Note: the PDK is modified. The flow below ran on IHP SG13G2 with a modified .lib file, in which the cells' delays, pin capacitances and power were randomly rescaled. The results are therefore not those of the original IHP SG13G2. The other PDK files (.lef, .gds, wire RC) are unchanged.

File: config.mk
export PLATFORM = ihp-sg13g2
export DESIGN_NAME = decoder_scan
export DESIGN_NICKNAME = d
export VERILOG_FILES = /design/src/rtl/decoder_scan_pkg.sv /design/src/rtl/decoder_scan_decoder.sv /design/src/rtl/decoder_scan.sv
export SDC_FILE = /design/constraint.sdc
export NUM_CORES = 1
export LEC_CHECK = 0
export ABC_AREA = 1
export BUFFER_PORTS_ARGS = -buffer_cell sg13g2_buf_2
export CAP_MARGIN = 25
export CORE_MARGIN = 20
export CORE_UTILIZATION = 45
export CTS_BUF_LIST = sg13g2_buf_2
export DETAILED_ROUTE_END_ITERATION = 8
export LIB_FILES = /design/modified/sg13g2_stdcell_typ_1p20V_25C.lib
export MAX_ROUTING_LAYER = Metal4
export SYNTH_ARGS = -nofsm -noshare
export SYNTH_HDL_FRONTEND = slang
export SYNTH_SLANG_ARGS = --single-unit
File: constraint.sdc
create_clock -name clk -period 2.86 [get_ports clk]
set_input_delay 0.143 -clock clk [delete_from_list [all_inputs] [get_ports clk]]
set_output_delay 0.143 -clock clk [all_outputs]
set_load 0.03 [all_outputs]
File: src/rtl/decoder_scan_pkg.sv
// decoder_pkg: shared one-hot helpers and output-width helper for the decoder family
package decoder_pkg;
  function automatic int N_OF(input int sel_w);
    return 1 << sel_w;
  endfunction
  function automatic logic [31:0] onehot(input logic [4:0] sel, input int width);
    return (int'(sel) < width) ? 32'd1 << sel : 32'd0;
  endfunction
  function automatic logic [31:0] apply_level(input logic [31:0] vec, input bit active_low);
    return active_low ? ~vec : vec;
  endfunction
endpackage

File: src/rtl/decoder_scan_decoder.sv
// onehot_decoder: combinational enable-gated binary-to-one-hot decoder
module onehot_decoder import decoder_pkg::*; #(
  parameter int SEL_W = 2
) (
  input  logic                    en,
  input  logic [SEL_W-1:0]        sel,
  output logic [N_OF(SEL_W)-1:0]  lines
);
  localparam int N = N_OF(SEL_W);
  assign lines = en ? N'(onehot(5'(sel), N)) : '0;
endmodule

File: src/rtl/decoder_scan.sv
// decoder_scan: registered one-hot decoder with direct select and prescaled scan modes
module decoder_scan import decoder_pkg::*; #(
  parameter int SEL_W      = 2,
  parameter int DIV_W      = 16,
  parameter bit ACTIVE_LOW = 1'b0
) (
  input  logic                    clk,
  input  logic                    reset,
  input  logic                    en,
  input  logic                    mode,
  input  logic [SEL_W-1:0]        sel_in,
  input  logic                    hold,
  output logic [N_OF(SEL_W)-1:0]  dec_out,
  output logic [SEL_W-1:0]        idx_out,
  output logic                    wrap_tick
);
  localparam int N = N_OF(SEL_W);
  logic [DIV_W-1:0] pre, pre_nx;
  logic [SEL_W-1:0] idx_nx, dec_sel;
  logic [N-1:0]     lines, dec_nx;
  logic             mode_q, mode_chg, scan_run, step;
  assign mode_chg = mode != mode_q;
  assign scan_run = en & mode & ~mode_chg & ~hold;
  assign step     = scan_run & (&pre);
  onehot_decoder #(.SEL_W(SEL_W)) u_dec (.en(en), .sel(dec_sel), .lines(lines));
  // next prescaler/index and the value the output register loads, in priority order
  always_comb begin
    pre_nx  = !en ? pre : (mode_chg || !mode) ? '0 : hold ? pre : pre + 1'b1;
    idx_nx  = !en ? idx_out : mode_chg ? '0 : !mode ? sel_in : step ? idx_out + 1'b1 : idx_out;
    dec_sel = mode ? idx_nx : sel_in;
    dec_nx  = (en && mode && !mode_chg && hold) ? dec_out : N'(apply_level(32'(lines), ACTIVE_LOW));
  end
  // state and output registers; the whole output vector updates at once so it is never multi-hot
  always_ff @(posedge clk) begin
    if (reset) begin
      pre       <= '0;
      idx_out   <= '0;
      mode_q    <= 1'b0;
      wrap_tick <= 1'b0;
      dec_out   <= {N{ACTIVE_LOW}};
    end else begin
      pre       <= pre_nx;
      idx_out   <= idx_nx;
      mode_q    <= en ? mode : mode_q;
      wrap_tick <= step & (&idx_out);
      dec_out   <= dec_nx;
    end
  end
endmodule

File: ihp-sg13g2_excerpts/config.mk
# Excerpt of ihp-sg13g2/config.mk
# The design's config.mk overrides what is set with ?=.
export DONT_USE_CELLS += \
sg13g2_lgcp_1 \
sg13g2_sighold \
sg13g2_slgcp_1 \
sg13g2_dfrbp_2
export IO_PLACER_V ?= Metal2
export IO_PLACER_H ?= Metal3
export CORE_MARGIN ?= 17.5
export PLACE_DENSITY ?= 0.65
export MIN_ROUTING_LAYER    ?= Metal2
export MAX_ROUTING_LAYER    ?= Metal5
File: ihp-sg13g2_excerpts/tech.lef
# Excerpt of ihp-sg13g2/lef/sg13g2_tech.lef
LAYER Metal2
  TYPE ROUTING ;
  DIRECTION VERTICAL ;
  PITCH 0.48 ;
  WIDTH 0.20 ;
END Metal2
LAYER Metal3
  TYPE ROUTING ;
  DIRECTION HORIZONTAL ;
  PITCH 0.42 ;
  WIDTH 0.20 ;
END Metal3
LAYER Metal4
  TYPE ROUTING ;
  DIRECTION VERTICAL ;
  PITCH 0.48 ;
  WIDTH 0.20 ;
END Metal4
LAYER Metal5
  TYPE ROUTING ;
  DIRECTION HORIZONTAL ;
  PITCH 0.42 ;
  WIDTH 0.20 ;
END Metal5
# Excerpt of ihp-sg13g2/lef/sg13g2_stdcell.lef
SITE CoreSite
  CLASS CORE ;
  SIZE 0.48 BY 3.78 ;
END CoreSite
File: ihp-sg13g2_excerpts/setRC.tcl
# Excerpt of ihp-sg13g2/setRC.tcl
# kohm/um and pF/um, for estimates until the routed wires are extracted.
set_layer_rc -layer Metal2 -resistance 2.53519E-03 -capacitance 1.69121E-04
set_layer_rc -layer Metal3 -resistance 1.54329E-03 -capacitance 1.82832E-04
set_layer_rc -layer Metal4 -resistance 6.31424E-04 -capacitance 1.66454E-04
set_layer_rc -layer Metal5 -resistance 6.84051E-04 -capacitance 8.57431E-05
set_wire_rc -signal -resistance 2.07259E-03 -capacitance 1.73072E-04
set_wire_rc -clock -resistance 2.48603E-03 -capacitance 1.44812E-04
File: ihp-sg13g2_excerpts/modified/cells.lib
/* modified .lib (not the original values) */
/* Excerpt of the modified library that the flow read. Cells: for some kinds of gate, the type with
   the most instances after synthesis (run 1). It also covers part of the worst setup path after
   layout (run 1). Delay tables are given for some arcs of that path, cut to the rows and columns
   near its slews and loads. Further tables are examples, with their first few index points only.
   Everything else is left out. */
/* /design/modified/sg13g2_stdcell_typ_1p20V_25C.lib (modified) */
library (sg13g2_stdcell_typ_1p20V_25C) {
  delay_model : table_lookup;
  capacitive_load_unit (1,pf);
  leakage_power_unit : "1pW";
  time_unit : "1ns";
  voltage_unit : "1V";
  nom_voltage : 1.2;
  power_lut_template (POWER_7x7ds1) {
    variable_1 : input_transition_time;
    variable_2 : total_output_net_capacitance;
  }
  lu_table_template (TIMING_DELAY_7x7ds1) {
    variable_1 : input_net_transition;
    variable_2 : total_output_net_capacitance;
  }
  power_lut_template (passive_POWER_7x1ds1) {
    variable_1 : input_transition_time;
  }
  cell (sg13g2_a21oi_1) {
    area : 9.072;
    cell_leakage_power : 116.767;
    pin (Y) {
      direction : "output";
      function : "!((A1*A2)+B1)";
      max_capacitance : 0.3;
      timing () {
        related_pin : "A1";
        timing_sense : negative_unate;
        timing_type : combinational;
        cell_rise (TIMING_DELAY_7x7ds1) {
          index_1 ("0.0186, 0.0966");
          index_2 ("0.001, 0.0234, 0.039");
          values ( \
            "0.055354, 0.21087, 0.317108", \
            "0.0857244, 0.249171, 0.35591" \
          );
        }
      }
    }
    pin (A1) {
      direction : "input";
      capacitance : 0.00274267;
    }
    pin (A2) {
      direction : "input";
      capacitance : 0.00277504;
    }
    pin (B1) {
      direction : "input";
      capacitance : 0.00261924;
    }
  }
  cell (sg13g2_and3_1) {
    area : 12.7008;
    cell_leakage_power : 146.662;
    pin (X) {
      direction : "output";
      function : "(A*B*C)";
      max_capacitance : 0.3;
      timing () {
        related_pin : "A";
        timing_sense : positive_unate;
        timing_type : combinational;
        cell_rise (TIMING_DELAY_7x7ds1) {
          index_1 ("0.0186, 0.0966, 0.174");
          index_2 ("0.001, 0.0234");
          values ( \
            "0.106082, 0.195299", \
            "0.143606, 0.233425", \
            "0.170922, 0.262552" \
          );
        }
      }
    }
    pin (A) {
      direction : "input";
      capacitance : 0.00301751;
    }
    pin (B) {
      direction : "input";
      capacitance : 0.00299215;
    }
    pin (C) {
      direction : "input";
      capacitance : 0.00300175;
    }
  }
  cell (sg13g2_buf_1) {
    area : 7.2576;
    cell_leakage_power : 126.865;
    pin (X) {
      direction : "output";
      function : "A";
      max_capacitance : 0.3;
      timing () {
        related_pin : "A";
        timing_sense : positive_unate;
        timing_type : combinational;
        cell_rise (TIMING_DELAY_7x7ds1) {
          index_1 ("0.0186, 0.0966, 0.174");
          index_2 ("0.001, 0.0234, 0.039");
          values ( \
            "0.0656052, 0.152216, 0.209736", \
            "0.109526, 0.196981, 0.254595", \
            "0.137, 0.225428, 0.282933" \
          );
        }
      }
    }
    pin (A) {
      direction : "input";
      capacitance : 0.00237656;
    }
  }
  cell (sg13g2_dfrbpq_1) {
    area : 48.9888;
    cell_leakage_power : 561.568;
    pin (Q) {
      direction : "output";
      function : "IQ";
      max_capacitance : 0.3;
      timing () {
        related_pin : "CLK";
        timing_sense : non_unate;
        timing_type : rising_edge;
        cell_rise (TIMING_DELAY_7x7ds1) {
          index_1 ("0.0186, 0.0966");
          index_2 ("0.001, 0.0234");
          values ( \
            "0.271983, 0.385507", \
            "0.337356, 0.451881" \
          );
        }
      }
    }
    pin (CLK) {
      direction : "input";
      capacitance : 0.00274198;
      internal_power () {
        rise_power (passive_POWER_7x1ds1) {
          index_1 ("0.0186, 0.0966");
          values ( \
            "0.013919, 0.0134322" \
          );
        }
      }
    }
    pin (D) {
      direction : "input";
      capacitance : 0.00140542;
    }
    pin (RESET_B) {
      direction : "input";
      capacitance : 0.00503579;
    }
    ff (IQ,IQN) {
      clear : "RESET_B'";
      clocked_on : "CLK";
      next_state : "D";
    }
  }
  cell (sg13g2_inv_1) {
    area : 5.4432;
    cell_leakage_power : 108.996;
    pin (Y) {
      direction : "output";
      function : "!(A)";
      max_capacitance : 0.3;
      timing () {
        related_pin : "A";
        timing_sense : negative_unate;
        timing_type : combinational;
        cell_rise (TIMING_DELAY_7x7ds1) {
          index_1 ("0.0186, 0.0966");
          index_2 ("0.001, 0.0234");
          values ( \
            "0.0281736, 0.116309", \
            "0.0545718, 0.174509" \
          );
        }
      }
      internal_power () {
        related_pin : "A";
        rise_power (POWER_7x7ds1) {
          index_1 ("0.0186, 0.0966");
          index_2 ("0.001, 0.0234");
          values ( \
            "0.00115396, 0.00148392", \
            "0.00115362, 0.00130025" \
          );
        }
      }
    }
    pin (A) {
      direction : "input";
      capacitance : 0.00312552;
    }
  }
  cell (sg13g2_nand2_1) {
    area : 7.2576;
    cell_leakage_power : 91.8075;
    pin (Y) {
      direction : "output";
      function : "!(A*B)";
      max_capacitance : 0.3;
      timing () {
        related_pin : "A";
        timing_sense : negative_unate;
        timing_type : combinational;
        cell_rise (TIMING_DELAY_7x7ds1) {
          index_1 ("0.0186, 0.0966");
          index_2 ("0.001, 0.0234");
          values ( \
            "0.022718, 0.0868603", \
            "0.0437056, 0.129513" \
          );
        }
      }
    }
    pin (A) {
      direction : "input";
      capacitance : 0.0034054;
    }
    pin (B) {
      direction : "input";
      capacitance : 0.00351418;
    }
  }
  cell (sg13g2_nor2_1) {
    area : 7.2576;
    cell_leakage_power : 83.7527;
    pin (Y) {
      direction : "output";
      function : "!(A+B)";
      max_capacitance : 0.3;
      timing () {
        related_pin : "B";
        timing_sense : negative_unate;
        timing_type : combinational;
        cell_fall (TIMING_DELAY_7x7ds1) {
          index_1 ("0.0186, 0.0966");
          index_2 ("0.001, 0.0234");
          values ( \
            "0.0225969, 0.0759528", \
            "0.0444924, 0.123374" \
          );
        }
      }
      internal_power () {
        related_pin : "B";
        rise_power (POWER_7x7ds1) {
          index_1 ("0.0186, 0.0966");
          index_2 ("0.001, 0.0234, 0.039");
          values ( \
            "0.00171762, 0.00203889, 0.00204082", \
            "0.00165348, 0.00184412, 0.00187143" \
          );
        }
      }
    }
    pin (A) {
      direction : "input";
      capacitance : 0.00246295;
    }
    pin (B) {
      direction : "input";
      capacitance : 0.00236444;
    }
  }
  cell (sg13g2_nor2b_1) {
    area : 9.072;
    pin (Y) {
      direction : "output";
      function : "!(A+!B_N)";
      max_capacitance : 0.3;
      timing () {
        related_pin : "A";
        timing_sense : negative_unate;
        timing_type : combinational;
        cell_fall (TIMING_DELAY_7x7ds1) {
          index_1 ("0.0186, 0.0966");
          index_2 ("0.001, 0.0234");
          values ( \
            "0.0225208, 0.0759239", \
            "0.0443716, 0.123382" \
          );
        }
      }
    }
    pin (A) {
      direction : "input";
      capacitance : 0.00236802;
    }
    pin (B_N) {
      direction : "input";
      capacitance : 0.0018354;
    }
  }
  cell (sg13g2_o21ai_1) {
    area : 9.072;
    cell_leakage_power : 235.55;
    pin (Y) {
      direction : "output";
      function : "!((A1+A2)*B1)";
      max_capacitance : 0.3;
      timing () {
        related_pin : "A1";
        timing_sense : negative_unate;
        timing_type : combinational;
        cell_rise (TIMING_DELAY_7x7ds1) {
          index_1 ("0.0186, 0.0966, 0.174");
          index_2 ("0.001, 0.0234");
          values ( \
            "0.0728572, 0.243753", \
            "0.10393, 0.279075", \
            "0.124134, 0.309304" \
          );
        }
      }
    }
    pin (A1) {
      direction : "input";
      capacitance : 0.00306811;
    }
    pin (A2) {
      direction : "input";
      capacitance : 0.00303995;
    }
    pin (B1) {
      direction : "input";
      capacitance : 0.00292076;
    }
  }
  cell (sg13g2_tiehi) {
    area : 7.2576;
    cell_leakage_power : 63.8727;
    pin (L_HI) {
      direction : "output";
      function : "1";
    }
  }
  cell (sg13g2_xnor2_1) {
    area : 14.5152;
    cell_leakage_power : 410.958;
    pin (Y) {
      direction : "output";
      function : "!(A^B)";
      max_capacitance : 0.3;
      timing () {
        related_pin : "A";
        timing_sense : non_unate;
        timing_type : combinational;
        cell_rise (TIMING_DELAY_7x7ds1) {
          index_1 ("0.0186, 0.0966");
          index_2 ("0.001, 0.0234, 0.039");
          values ( \
            "0.0685391, 0.234883, 0.348197", \
            "0.103242, 0.275415, 0.389188" \
          );
        }
      }
    }
    pin (A) {
      direction : "input";
      capacitance : 0.0047223;
    }
    pin (B) {
      direction : "input";
      capacitance : 0.00427418;
    }
  }
}
(results with the modified .lib)
* Yosys cells after proc, flatten, opt, wreduce, memory -nomap -nowiden *
Index checks and enable logic that the tools add are counted.
W data, S select, Z words.

operators by class
  add/subtract/negate cells = 2
  eq/ne operators = 2
  shifts and indexed selects = 1
  muxes and demuxes = 8
  bitwise logic cells = 7
  reduce and logical (&&, ||, !) cells = 9

operators with widths
  operator                 number
  $mux W16                 2
  $add A16 B1 Y16 const B  1
  $reduce_and A16 Y1       1
  $mux W2                  5
  $and A1 B1 Y1            5
  $mux W4                  1
  $reduce_and A2 Y1        2
  $shl A1 B2 Y4 const A    1
  $logic_and A1 B1 Y1      3
  $add A2 B1 Y2 const B    1
  $logic_not A1 Y1         2
  $ne A2 B1 Y1 const B     1
  $not A1 Y1               2
  $logic_or A1 B1 Y1       1
  $ne A1 B1 Y1             1

storage, ports and cells
  register bits after elaboration = 24
  input port bits = 7
  word-level logic and storage cells = 34

* Longest topological paths before layout *
Gate-level depths: netlist (run 1).

  depth in word-level cells = 12
  gate-level depth with buffers = 15
  gate-level depth less buffers = 15

* Hierarchy *
From an unflattened synthesis (run 1), not the netlist that was laid out.

unflattened totals
  cells, all modules = 162
  area, all modules = 2,376.7 sq um

by module, submodules not included
  module          times used  cells each  area an instance (sq um)  sequential area each (sq um)
  decoder_scan    1           154         2,296.9                   1,175.7
  onehot_decoder  1           8           79.8                      0.0

* Worst setup path after synthesis (run 1) *
Ideal clock, no wire load.

  path type = register to register
  start point = register pre[0]
  end point = register dec_out[0]
  library setup time = 0.214 ns
  arrival = 1.546 ns
  slack = 1.100 ns
  stages on the path, launching flop included = 16
  path buffers = 0
  cell sequence = dfrbpq_1 -> nand2_2 -> nor3_2 -> nand4_1 -> nor3_2 -> nand3_1 -> nor3_2 -> nor2_1 -> nor2b_2 -> nor2_2 -> nor2_1 -> nor2_1 -> nor2_2 -> nor2b_1 -> nor2b_1 -> nor2_1

between the ends
  word-level cells in the longest chain between the ends = 9

RTL lines
  element                 line                        source
  start, declared         decoder_scan.sv:18          logic [DIV_W-1:0] pre, pre_nx;
  start signal, assigned  decoder_scan.sv:42          pre <= pre_nx;
  $reduce_and A16 Y1      decoder_scan.sv:24          assign step = scan_run & (&pre);
  $and A1 B1 Y1           decoder_scan.sv:24
  $mux W2 (4 in a row)    decoder_scan.sv:29          idx_nx = !en ? idx_out : mode_chg ? '0 : !mode ? sel_in : step ? idx_out + 1'b1 : idx_out;
  $mux W2                 decoder_scan.sv:30          dec_sel = mode ? idx_nx : sel_in;
  $shl A1 B2 Y4           decoder_scan_pkg.sv:7       return (int'(sel) < width) ? 32'd1 << sel : 32'd0;
  $mux W4                 decoder_scan_decoder.sv:10  assign lines = en ? N'(onehot(5'(sel), N)) : '0;
  end signal, assigned    decoder_scan.sv:40          dec_out <= {N{ACTIVE_LOW}};
  end signal, assigned    decoder_scan.sv:46          dec_out <= dec_nx;
  end, declared           decoder_scan.sv:13          output logic [N_OF(SEL_W)-1:0] dec_out,

No other way between the ends.
A chain may end at the register's enable or synchronous reset.

* Final worst setup path (run 1) *
  start point = register pre[1]
  end point = register dec_out[1]

The elaborated chain is that of the path after synthesis.

* Use of the excerpt's cells after synthesis (run 1) *
instances and area
  cell type         number  area (sq um)
  nor2_1            25      181.4
  dfrbpq_1          24      1,175.7
  inv_1             24      130.6
  nor2b_1           15      136.1
  a21oi_1           14      127.0
  nand2_1           13      94.3
  o21ai_1           7       63.5
  buf_1             4       29.0
  and3_1            2       25.4
  xnor2_1           1       14.5
  tiehi             1       7.3
  other types (12)  44      489.7
  total             174     2,474.7

* Slew, load and delay along the final worst setup path (run 1) *
With extracted wires. A load is pins plus wire; the timer also models wire resistance, so a delay can differ from the table's value at that load.

start of the path
  path type = register to register
  launch clock arrival = 0.2780 ns

arcs
  cell type  timing arc  edge in and out  wire delay to the input (ns)  input slew (ns)  output load (pF)  cell delay (ns)  output arrival (ns)
  dfrbpq_1   CLK -> Q    rise -> rise     0.0000                        0.0927           0.0121            0.3909           0.6689
  nand2_2    B -> Y      rise -> fall     0.0001                        0.1013           0.0163            0.0962           0.7652
  nor3_2     C -> Y      fall -> rise     0.0002                        0.0729           0.0213            0.1609           0.9263
  nand3_1    A -> Y      rise -> fall     0.0002                        0.1717           0.0160            0.1963           1.1228
  nor3_2     C -> Y      fall -> rise     0.0002                        0.1704           0.0144            0.1545           1.2776
  nand3_1    A -> Y      rise -> fall     0.0002                        0.1431           0.0108            0.1487           1.4264
  nor3_2     C -> Y      fall -> rise     0.0001                        0.1247           0.0178            0.1598           1.5864
  nand3_1    A -> Y      rise -> fall     0.0002                        0.1569           0.0040            0.1037           1.6903
  nand2_1    A -> Y      fall -> rise     0.0000                        0.0788           0.0078            0.0635           1.7538
  nand2_1    A -> Y      rise -> fall     0.0000                        0.0520           0.0032            0.0499           1.8038
  nor2b_1    A -> Y      fall -> rise     0.0000                        0.0456           0.0090            0.0951           1.8989
  nor3_2     C -> Y      rise -> fall     0.0001                        0.0960           0.0034            0.0487           1.9477
  nor2b_1    A -> Y      fall -> rise     0.0000                        0.0368           0.0083            0.0874           2.0352
  nor2b_1    A -> Y      rise -> fall     0.0001                        0.0890           0.0038            0.0516           2.0869
  nor2b_1    A -> Y      fall -> rise     0.0000                        0.0330           0.0034            0.0554           2.1424
  nor2_1     B -> Y      rise -> fall     0.0000                        0.0495           0.0024            0.0351           2.1775

end of the path
  arrival = 2.1776 ns
  required time = 2.9497 ns
  slack = 0.7721 ns

(results with the modified .lib)
==> results of run 1 <==
==> synthesized netlist by cell type, types with 2 or more instances <==
cell type | n | area (sq um)
a21oi_1 | 14 | 127.0
a221oi_1 | 4 | 58.06
a22oi_1 | 4 | 43.39
and3_1 | 2 | 25.40
buf_1 | 4 | 29.03
dfrbpq_1 | 24 | 1176
inv_1 | 24 | 130.6
inv_2 | 2 | 14.52
nand2_1 | 13 | 94.35
nand2b_1 | 3 | 27.22
nand3_1 | 8 | 72.58
nor2_1 | 25 | 181.4
nor2_2 | 3 | 32.66
nor2b_1 | 15 | 136.1
nor3_1 | 9 | 81.65
nor3_2 | 7 | 114.3
o21ai_1 | 7 | 63.50
==> worst max path at each step <==
stage,cells after the start,end,startpoint,slack (ns)
2_1_floorplan,15,dec_out[0],pre[0],1.10
3_3_place_gp,15,dec_out[0],pre[0],0.77
3_5_place_dp,15,dec_out[1],pre[0],0.83
4_1_cts,15,dec_out[1],pre[1],0.78
5_1_grt,8,pre[10],mode_q,0.56
6_report,15,dec_out[1],pre[1],0.77
==> layout make-up <==
class | instances | share of cell area
flip-flops and latches | 24 | 0.4181
tie cells | 24 | 0.06194
inverters | 26 | 0.05161
repair buffers | 18 | 0.05484
clock buffers | 5 | 0.01613
multi-input cells | 119 | 0.3974
==> registers in the layout (all words and copies together), names as in the netlist <==
| register | cells |
|---|---|
| pre | 16 |
| dec_out | 4 |
| idx_out | 2 |
| mode_q | 1 |
| wrap_tick | 1 |
==> routing by layer <==
metal	GRT usage	routed length, um	share of wire	vias to the layer above
Metal5	-	0	0	-
Metal4	0	49	0.012	0
Metal3	0.07041	1672	0.42	13
Metal2	0.1157	2265	0.57	523
Metal1	-	-	-	651
==> per-stage QoR <==
step | util | cell area [sq um] | cells | hold slack, ns
floorplan | - | 2642 | 197 | 0.2941
global placement | 0.5501 | 2767 | 211 | 0.3951
detailed placement | 0.5501 | 2767 | 211 | 0.3903
CTS | 0.5592 | 2812 | 216 | 0.07256
global route | 0.5592 | 2812 | 216 | 0.05530
finish | 0.5592 | 2812 | 216 | 0.08533
==> power breakdown <==
part / internal (mW) / total, mW / switching (mW)
Sequential: 0.569 / 0.571 / 0.00193
Combinational: 0.0127 / 0.0382 / 0.0255
Clock: 0.0390 / 0.107 / 0.0683
==> logic make-up after synthesis <==
| group | Yosys count | synth area share |
|---|---|---|
| flops | 24 | 0.4751 |
| simple gates | 89 | 0.3277 |
| xor+xnor | 1 | 0.005865 |
| other cells | 1 | 0.002933 |
| buf+inv | 30 | 0.07039 |
| compound gates | 29 | 0.1180 |
==> cells in the final DEF, fill, tap and decap left out, drive strengths merged <==
master | synthesis | layout
tiehi | 1 | 24
a22oi | 4 | 4
dfrbpq | 24 | 24
nor3 | 16 | 16
buf | 4 | 23
and3 | 2 | 2
nand3 | 8 | 8
inv | 26 | 26
nand2b | 3 | 3
a221oi | 4 | 4
o21ai | 7 | 7
nor2 | 28 | 28
a21oi | 14 | 14
nand4 | 1 | 1
nand2 | 14 | 14
xnor2 | 1 | 1
nor2b | 16 | 16
nor4 | 1 | 1
==> out/qor.yml, run 1 <==
sta:
  setup_slack_ns: 0.7721
  tns_ns: 0
  slew_viol_final: 0
  layout_min_cycle_time_ns: 2.088
  hold_viol: 0
  rsz0062_at_grt: "no"
  slew_headroom: 0.9159
  fanout_violations: 0
  finalCritPeriodShare: 0.7300
  max_freq_ghz: 0.4790
  worst_pin_slew_ns: 0.2108
  setup_violations: 0
  fin_worst_skew_ns: 0.006557
critical_path:
  cp_num_buf_inv: 0
  crit_fanout: 5
  reg2reg_depth: 15
  rr_startpoint: "pre[1]"
  reg2reg_to: "dec_out[1]"
  crit_slowest_cell: "dfrbpq_1"
  start_kind: "register"
  worstPathRequired_ns: 2.95
  arrival_ns: 2.18
  reg2reg_slack_ns: 0.77
  path_cells: "nand2_2 -> nor3_2 -> nand3_1 -> nor3_2 -> nand3_1 -> nor3_2 -> nand3_1 -> nand2_1 -> nand2_1 -> nor2b_1 -> nor3_2 -> nor2b_1 -> nor2b_1 -> nor2b_1 -> nor2_1"
  crit_type: "reg2reg"
  critPathMaxStageDelay_ns: 0.39
  crit_family: "simple AND/OR/NAND/NOR gates"
  cp-end-kind: "register"
placement:
  gp_congestion: 0.5674
  place_ws_ns: 0.8282
  dp_hpwl_um: 3170
  port_buffers: 13
cts:
  cts.path.max_buffers: 2
  htree_levels: 2
  cts.sinks: 24
  numCtsBuffers: 5
  clock_latency_ns: 0.28
  cts.clk_slew.worst_paths_ns: 0.09
  cts_resized: 0
  holdBufCountCts: 0
  clockRootBuffer: "buf_2"
  cts_setup_buffers: 0
  cts_tree: "done"
grt:
  overflow: 0
  antenna_found_initial: 0
  grt_max_degree: 9
  grt_pass1_vias: 1180
  grt_pass1_wl_um: 6508
  gr-usage-all-layers: 0.06284
die:
  core_area_sq_um: 5030
  taps: 0
  rows: 18
  dieArea_sq_um: 13030
  die_h_um: 114.2
  initial_utilization: 0.4921
  die_x_um: 114.2
  pin_count: 14
cells_and_area:
  seq_area_sq_um: 1176
  nets: 225
  num_antenna_cells: 0
  syn_to_final_growth_pct: 13.64
  multi_input_area_sq_um: 1118
  drive_gt1_frac: 0.1481
  num-fill-cells: 298
detailed_routing:
  dr.pass1.iters: 4
  wirelength_um: 3987
  post_drt_wl_per_cell_um: 18.46
  drc: 0
  vias: 1187
  first_iter_violations: 40
  ant_nets: 0
  viasPerCell: 5.495
job:
  maxCapViolCount: 0
synthesis:
  ys_seq_area_frac: 0.4751
  yosys_most_used_dff: "dfrbpq_1"
  syn_inst: 174
  avgSynthCellArea_sq_um: 14.22
  synth-seq-cells: 24
  netlist_area_sq_um: 2475
  synth_cell_types: 23
  yosysWarnings: 1
power_and_ir_drop:
  power_mw: 0.7167
  powerDensity_nw_per_um2: 254.8
  p_leak_nw: 160.0
  irDropWorstVdd_uv: 1555
min_path:
  hold_path.class: "in2reg"
  hp-start: "reset"
  holdPathEnd: "pre[1]"
  min_delay_path_depth: 2
run_status:
  status: "finished, final reports clean"
(Power assumes the default switching activity.)
==> run 2, diff against run 1 <==
==> constraint.sdc (replaced) <==
create_clock -name clk -period 2.1 [get_ports clk]
set_input_delay 0.105 -clock clk [delete_from_list [all_inputs] [get_ports clk]]
set_output_delay 0.105 -clock clk [all_outputs]
set_load 0.03 [all_outputs]
(results with the modified .lib)
==> run 2 against run 1 <==
Maximum frequency up 1.5%. Flip-flop and latch count unchanged. Largest cell class unchanged. Worst hold slack got worse by 0.029 ns. Clock power is 33% higher. Die area unchanged. Critical path depth down 5. Clock-buffer cell count did not move. Total power up 36%. Worst setup slack got worse by 0.73 ns. Clock skew grew 0.0072 ns. Final area increased by 3.8%.
==> out/qor.yml, run 2 (same netlist as run 1, synthesis figures left out) <==
run_status:
  status: "finished, final reports clean"  # unchanged
detailed_routing:
  dr.pass1.iters: 4  # unchanged
  vias: 1239  # was 1187
  viasPerCell: 5.410  # was 5.495
  first_iter_violations: 61  # was 40
  wirelength_um: 4058  # was 3987 um
  post_drt_wl_per_cell_um: 17.72  # was 18.46 um
  drc: 0  # unchanged
  ant_nets: 0  # unchanged
cts:
  cts.path.max_buffers: 2  # unchanged
  clockRootBuffer: "buf_2"  # unchanged
  cts.sinks: 24  # unchanged
  numCtsBuffers: 5  # unchanged
  cts.clk_slew.worst_paths_ns: 0.08  # was 0.09 ns
  holdBufCountCts: 0  # unchanged
  clock_latency_ns: 0.28  # about the same
  cts_tree: "done"  # unchanged
  htree_levels: 2  # unchanged
sta:
  slew_headroom: 0.9160  # was 0.9159
  fin_worst_skew_ns: 0.01375  # was 0.006557 ns
  finalCritPeriodShare: 0.9794  # was 0.7300
  max_freq_ghz: 0.4862  # was 0.4790 GHz
  rsz0062_at_grt: "yes"  # was no
  tns_ns: 0  # unchanged
  hold_viol: 0  # unchanged
  worst_pin_slew_ns: 0.2107  # was 0.2108 ns
  layout_min_cycle_time_ns: 2.057  # was 2.088 ns
  whs_ns: 0.05603  # was 0.08533 ns
  setup_violations: 0  # unchanged
  fanout_violations: 0  # unchanged
  slew_viol_final: 0  # unchanged
  setup_slack_ns: 0.04326  # was 0.7721 ns
die:
  taps: 0  # unchanged
  dieArea_sq_um: 13030  # unchanged
  die_x_um: 114.2  # unchanged
  initial_utilization: 0.4921  # unchanged
  rows: 18  # unchanged
  die_h_um: 114.2  # unchanged
  core_area_sq_um: 5030  # unchanged
  pin_count: 14  # unchanged
critical_path:
  crit_start: "pre[0]"  # was pre[1]
  start_kind: "register"  # unchanged
  worstPathRequired_ns: 2.13  # was 2.95 ns
  reg2reg_slack_ns: 0.04  # was 0.77 ns
  crit_fanout: 4  # was 5
  crit_type: "reg2reg"  # unchanged
  rr_startpoint: "pre[0]"  # was pre[1]
  cp-end-kind: "register"  # unchanged
  crit_end: "pre[15]"  # was dec_out[1]
  reg2reg_to: "pre[15]"  # was dec_out[1]
  arrival_ns: 2.09  # was 2.18 ns
  reg2reg_depth: 10  # was 15
grt:
  grt_pass1_vias: 1207  # was 1180
  antenna_found_initial: 0  # unchanged
  grt_max_degree: 9  # unchanged
  gr-usage-all-layers: 0.06227  # was 0.06284
  grt_pass1_wl_um: 6559  # was 6508 um
  overflow: 0  # unchanged
placement:
  dp_cells: 215  # was 211
  dp_hpwl_um: 3065  # was 3170 um
  postPlaceCellArea_sq_um: 2796  # was 2767 sq um
  place_ws_ns: 0.07485  # was 0.8282 ns
  gp_congestion: 0.5678  # was 0.5674
  port_buffers: 13  # unchanged
power_and_ir_drop:
  powerDensity_nw_per_um2: 333.6  # was 254.8 nW/um^2
  irDropWorstVdd_uv: 4008  # was 1555 uV
  internal_power_mw: 0.8476  # was 0.6209 mW
  sequentialPowerShare: 0.800  # was 0.797
  pwr-share-clk: 0.146  # was 0.150
  power_mw: 0.9739  # was 0.7167 mW
  combPwrFrac: 0.054  # was 0.053
  swShare: 0.1296  # was 0.1335
  switchingPower_mw: 0.1262  # was 0.09568 mW
  p_leak_nw: 156.8  # was 160.0 nW
cells_and_area:
  drive_gt1_frac: 0.1616  # was 0.1481
  nets: 238  # was 225
  largest_reg_flops: 16  # unchanged
  final_cell_mix: "nor2_1 (25), tiehi (24), inv_1 (23)"  # was nor2_1 (25), inv_1 (24), dfrbpq_1 (24), tiehi (24), buf_2 (18)
  regMostFlops: "pre"  # unchanged
  reg_top3: "pre (16), dec_out (4), idx_out (2)"  # unchanged
  fin_util: 0.5804  # was 0.5592
  design_area_sq_um: 2919  # was 2812 sq um
  syn_to_final_growth_pct: 17.96  # was 13.64%
  layout_commonest_cell: "nor2_1"  # unchanged
  fin_cells: 229  # was 216
  num_antenna_cells: 0  # unchanged
min_path:
  hold_path.class: "in2reg"  # unchanged
  min_delay_path_depth: 2  # unchanged
job:
  maxCapViolCount: 0  # unchanged
## run 2: changes by cell type in the layout (fill, tap and decap cells not counted), sizes merged
| cell | change |
|---|---|
| buf | +13 |
## run 2: metal layers
metal   track usage  vias to the layer above  routed length, um
Metal5            -                        -                  0
Metal3      0.07212                       31               1699
Metal1            -                      678                  -
Metal2       0.1115                      530               2237
Metal4            0                        0                121
## run 2: how the worst min path moves through the flow
stage              start         end  slack [ns]
6_report           reset      pre[1]        0.06
5_1_grt            reset      pre[1]        0.04
4_1_cts            reset      pre[6]        0.05
3_5_place_dp       reset      pre[6]        0.36
3_3_place_gp       reset      pre[6]        0.36
2_1_floorplan  sel_in[0]  idx_out[0]        0.26
## run 2: worst max-delay path, stage by stage (launching register included)
cell and delay (ns):
dfrbpq_2 0.38, nand2_2 0.08, nor3_2 0.17, nand3_1 0.18, nor3_2 0.15, nand3_1 0.17
nor3_2 0.19, inv_2 0.08, nor3_2 0.15, nand3_1 0.10, a221oi_1 0.17
## run 2: cell type report
cell class,instances,area (sq um)
multi-input cells,119,1125
flip-flops and latches,24,1179
repair buffers,31,248.6
fillers,280,2110
tie cells,24,174.2
inverters,26,147.0
clock buffers,5,45.36
## run 2: power by group through the flow
stage | Sequential (mW) | Clock, mW | Combinational (mW)
global placement | 0.798 | 0 | 0.0514
CTS | 0.777 | 0.150 | 0.0525
floorplan | 0.802 | 0 | 0.0307
global route | 0.776 | 0.169 | 0.0598
detailed placement | 0.798 | 0 | 0.0522
finish | 0.779 | 0.142 | 0.0528
## run 2: repair_timing
item	4_1_cts	5_1_grt
setup buffers	0	9
endpoints found under the setup margin	0	8
gates resized for setup	0	5
==> run 3, diff against run 2 <==
--- a/config.mk
+++ b/config.mk
@@ -5,7 +5,6 @@
 export SDC_FILE = /design/constraint.sdc
 export NUM_CORES = 1
 export LEC_CHECK = 0
-export ABC_AREA = 1
 export BUFFER_PORTS_ARGS = -buffer_cell sg13g2_buf_2
 export CAP_MARGIN = 25
 export CORE_MARGIN = 20
(results with the modified .lib)
==> run 3 against run 2 <==
First-iteration DRC count up 56%. Highest routed layer unchanged. Final cell count down 7.9%. Die area up 0.33%. Worst hold slack worse by 0.012 ns. Worst setup slack better by 0.19 ns. Non-clock buffer count down 12. Flip-flop and latch count unchanged. Clock skew up 0.00062 ns. Via count up 0.24%. Clock-buffer cell count unchanged. Final area down 3.2%. Routed wire length up 8.8%.
==> out/qor.yml, run 3 <==
cts:
  htree_levels: 2  # unchanged
  cts.path.max_buffers: 2  # unchanged
  clock_latency_ns: 0.29  # was 0.28 ns
  cts_setup_buffers: 0  # unchanged
  cts.clk_slew.worst_paths_ns: 0.10  # was 0.08 ns
  cts.sinks: 24  # unchanged
  holdBufCountCts: 0  # unchanged
  cts_tree: "done"  # unchanged
  numCtsBuffers: 5  # unchanged
  cts_resized: 0  # unchanged
  clockRootBuffer: "buf_2"  # unchanged
power_and_ir_drop:
  sequentialPowerShare: 0.803  # was 0.800
  switchingPower_mw: 0.1249  # was 0.1262 mW
  combPwrFrac: 0.047  # was 0.054
  pwr-share-clk: 0.150  # was 0.146
  irDropWorstVdd_uv: 1782  # was 4008 uV
  swShare: 0.1292  # was 0.1296
  p_leak_nw: 156.0  # was 156.8 nW
  powerDensity_nw_per_um2: 342.4  # was 333.6 nW/um^2
  power_mw: 0.9672  # was 0.9739 mW
  internal_power_mw: 0.8421  # was 0.8476 mW
cells_and_area:
  reg_top3: "pre (16), dec_out (4), idx_out (2)"  # unchanged
  nets: 220  # was 238
  final_cell_mix: "dfrbpq_1 (24), tiehi (24), a21oi_1 (22), nor2_1 (22), buf_2 (18)"  # was nor2_1 (25), tiehi (24), inv_1 (23)
  syn_to_final_growth_pct: 13.57  # was 17.96%
  largest_reg_flops: 16  # unchanged
  num-fill-cells: 317  # was 280
  num_antenna_cells: 0  # unchanged
  drive_gt1_frac: 0.09005  # was 0.1616
  regMostFlops: "pre"  # unchanged
synthesis:
  ys_seq_area_frac: 0.4727  # was 0.4751
  syn_inst: 169  # was 174
  avgSynthCellArea_sq_um: 14.72  # was 14.22 sq um
  synth_cell_types: 24  # was 23
  synth-xor-area-share: 0  # was 0.005865
  synth-seq-cells: 24  # unchanged
  yosysWarnings: 1  # unchanged
  synth.cells.most_frequent: "dfrbpq_1 (24), a21oi_1 (22), nor2_1 (22), o21ai_1 (17), nand2_1 (12)"  # was nor2_1 (25), dfrbpq_1 (24), inv_1 (24), nor2b_1 (15), a21oi_1 (14)
  synth-simple-area-share: 0.2910  # was 0.3277
  yosys_most_used_dff: "dfrbpq_1"  # unchanged
  yosysTopAreaCell: "dfrbpq_1"  # unchanged
  synth-compound-area-share: 0.1867  # was 0.1180
  synth_comb_area_leader: "simple AND/OR/NAND/NOR gates"  # unchanged
  netlist_area_sq_um: 2488  # was 2475 sq um
  muxShareOfSynthArea: 0.01459  # was 0
  yosysMostFrequentCell: "dfrbpq_1"  # was nor2_1
  yosys-top-cells-area: "dfrbpq_1 (47%), a21oi_1 (8.0%), nor2_1 (6.4%), o21ai_1 (6.2%), nor3_1 (3.6%)"  # was dfrbpq_1 (48%), nor2_1 (7.3%), nor2b_1 (5.5%), inv_1 (5.3%), a21oi_1 (5.1%)
  synth_top_area_frac: 0.4727  # was 0.4751
grt:
  antenna_found_initial: 0  # unchanged
  grt_pass1_wl_um: 7394  # was 6559 um
  grt_max_degree: 9  # unchanged
  gr-usage-all-layers: 0.07143  # was 0.06227
  grt_pass1_vias: 1247  # was 1207
  overflow: 0  # unchanged
detailed_routing:
  wl_metal2_um: 2386  # was 2237 um
  post_drt_wl_per_cell_um: 20.93  # was 17.72 um
  wl_metal3_um: 1859  # was 1699 um
  ant_nets: 0  # unchanged
  dr.pass1.iters: 4  # unchanged
  wl_metal4_um: 169  # was 121 um
  drc: 0  # unchanged
  wirelength_um: 4416  # was 4058 um
  first_iter_violations: 95  # was 61
  vias: 1242  # was 1239
  viasPerCell: 5.886  # was 5.410
die:
  initial_utilization: 0.4946  # was 0.4921
  pin_count: 14  # unchanged
  rows: 18  # unchanged
  dieArea_sq_um: 13080  # was 13030 sq um
  core_area_sq_um: 5030  # unchanged
  taps: 0  # unchanged
  die_x_um: 114.4  # was 114.2 um
  die_h_um: 114.4  # was 114.2 um
sta:
  setup_violations: 0  # unchanged
  max_freq_ghz: 0.5356  # was 0.4862 GHz
  finalCritPeriodShare: 0.8891  # was 0.9794
  fanout_violations: 0  # unchanged
  hold_viol: 0  # unchanged
  fin_worst_skew_ns: 0.01437  # was 0.01375 ns
  layout_min_cycle_time_ns: 1.867  # was 2.057 ns
  tns_ns: 0  # unchanged
  rsz0062_at_grt: "no"  # was yes
  worst_pin_slew_ns: 0.4307  # was 0.2107 ns
  slew_viol_final: 0  # unchanged
  slew_headroom: 0.8282  # was 0.9160
job:
  maxCapViolCount: 0  # unchanged
critical_path:
  arrival_ns: 1.93  # was 2.09 ns
  crit_type: "reg2reg"  # unchanged
  worstPathRequired_ns: 2.16  # was 2.13 ns
  cp-end-kind: "register"  # unchanged
  start_kind: "register"  # unchanged
  crit_fanout: 7  # was 4
min_path:
  hold_path.class: "in2reg"  # unchanged
placement:
  dp_hpwl_um: 3437  # was 3065 um
  gp_congestion: 0.5735  # was 0.5678
  port_buffers: 13  # unchanged
run_status:
  status: "finished, final reports clean"  # unchanged
==> run 3: cell types whose count changed in the layout (fill, tap and decap cells not counted), moves of 6 or more <==
cell,before,now
a21oi_1,14,22
buf_1,18,6
inv_1,23,8
nand4_1,1,7
nor2b_1,13,5
nor3_2,7,1
o21ai_1,7,17
==> run 3: metal layers <==
metal   track usage  vias to the layer above  part of all wire
Metal5            -                        -                 0
Metal4            0                        0             0.038
Metal3      0.07947                       33              0.42
Metal2       0.1322                      529              0.54
Metal1            -                      680                 -
==> run 3: layout make-up <==
| class | count | area, sq um | area share |
|---|---|---|---|
| Multi-Input combinational cell | 131 | 1225 | 0.4335 |
| Clock buffer | 5 | 45.36 | 0.01606 |
| Sequential cell | 24 | 1176 | 0.4162 |
| Timing Repair Buffer | 19 | 161.5 | 0.05716 |
| Inverter | 8 | 43.55 | 0.01541 |
| Tie cell | 24 | 174.2 | 0.06166 |
==> run 3: worst paths after layout <==
kind,endpoint,cells past startpoint,startpoint,slack (ns)
worst max-delay path,dec_out[0],6,pre[0],0.23
worst min-delay path,idx_out[1],3,sel_in[1],0.04
worst max register to register,dec_out[0],6,pre[0],0.23
worst min register to register,dec_out[0],2,dec_out[0],0.48
==> run 3: cells by family (layout without fill, tap and decap cells) <==
group,after synthesis,count (layout)
multiplexers,2,2
flip-flops,24,24
AND/OR/NAND/NOR,81,81
buffers and inverters,13,32
AO/OA/AOI/OAI,48,48
other,1,24
==> run 3: per-stage QoR <==
stage          instance area (sq um)  std cells    util  worst slack (ns)  hold slack, ns
2_1_floorplan                   2654        192       -            0.4436          0.2505
3_3_place_gp                    2780        206  0.5527            0.3590          0.3525
3_5_place_dp                    2780        206  0.5527            0.2688          0.3581
4_1_cts                         2825        211  0.5617            0.2051         0.02307
5_1_grt                         2825        211  0.5617           0.02381         0.01291
6_report                        2825        211  0.5617            0.2329         0.04419
==> run 3: power groups by stage <==
stage | clock network (mW) | registers, mW | logic [mW]
2_1_floorplan | 0 | 0.800 | 0.0257
3_3_place_gp | 0 | 0.797 | 0.0447
3_5_place_dp | 0 | 0.797 | 0.0451
4_1_cts | 0.156 | 0.775 | 0.0453
5_1_grt | 0.173 | 0.774 | 0.0517
6_report | 0.145 | 0.777 | 0.0459
==> run 3: critical path, stage by stage (launching register included) <==
cell and delay (ns):
dfrbpq_1 0.44, nand3_1 0.22, nor3_2 0.25, nand4_1 0.25
a221oi_1 0.28, nand2_1 0.11, o21ai_1 0.10
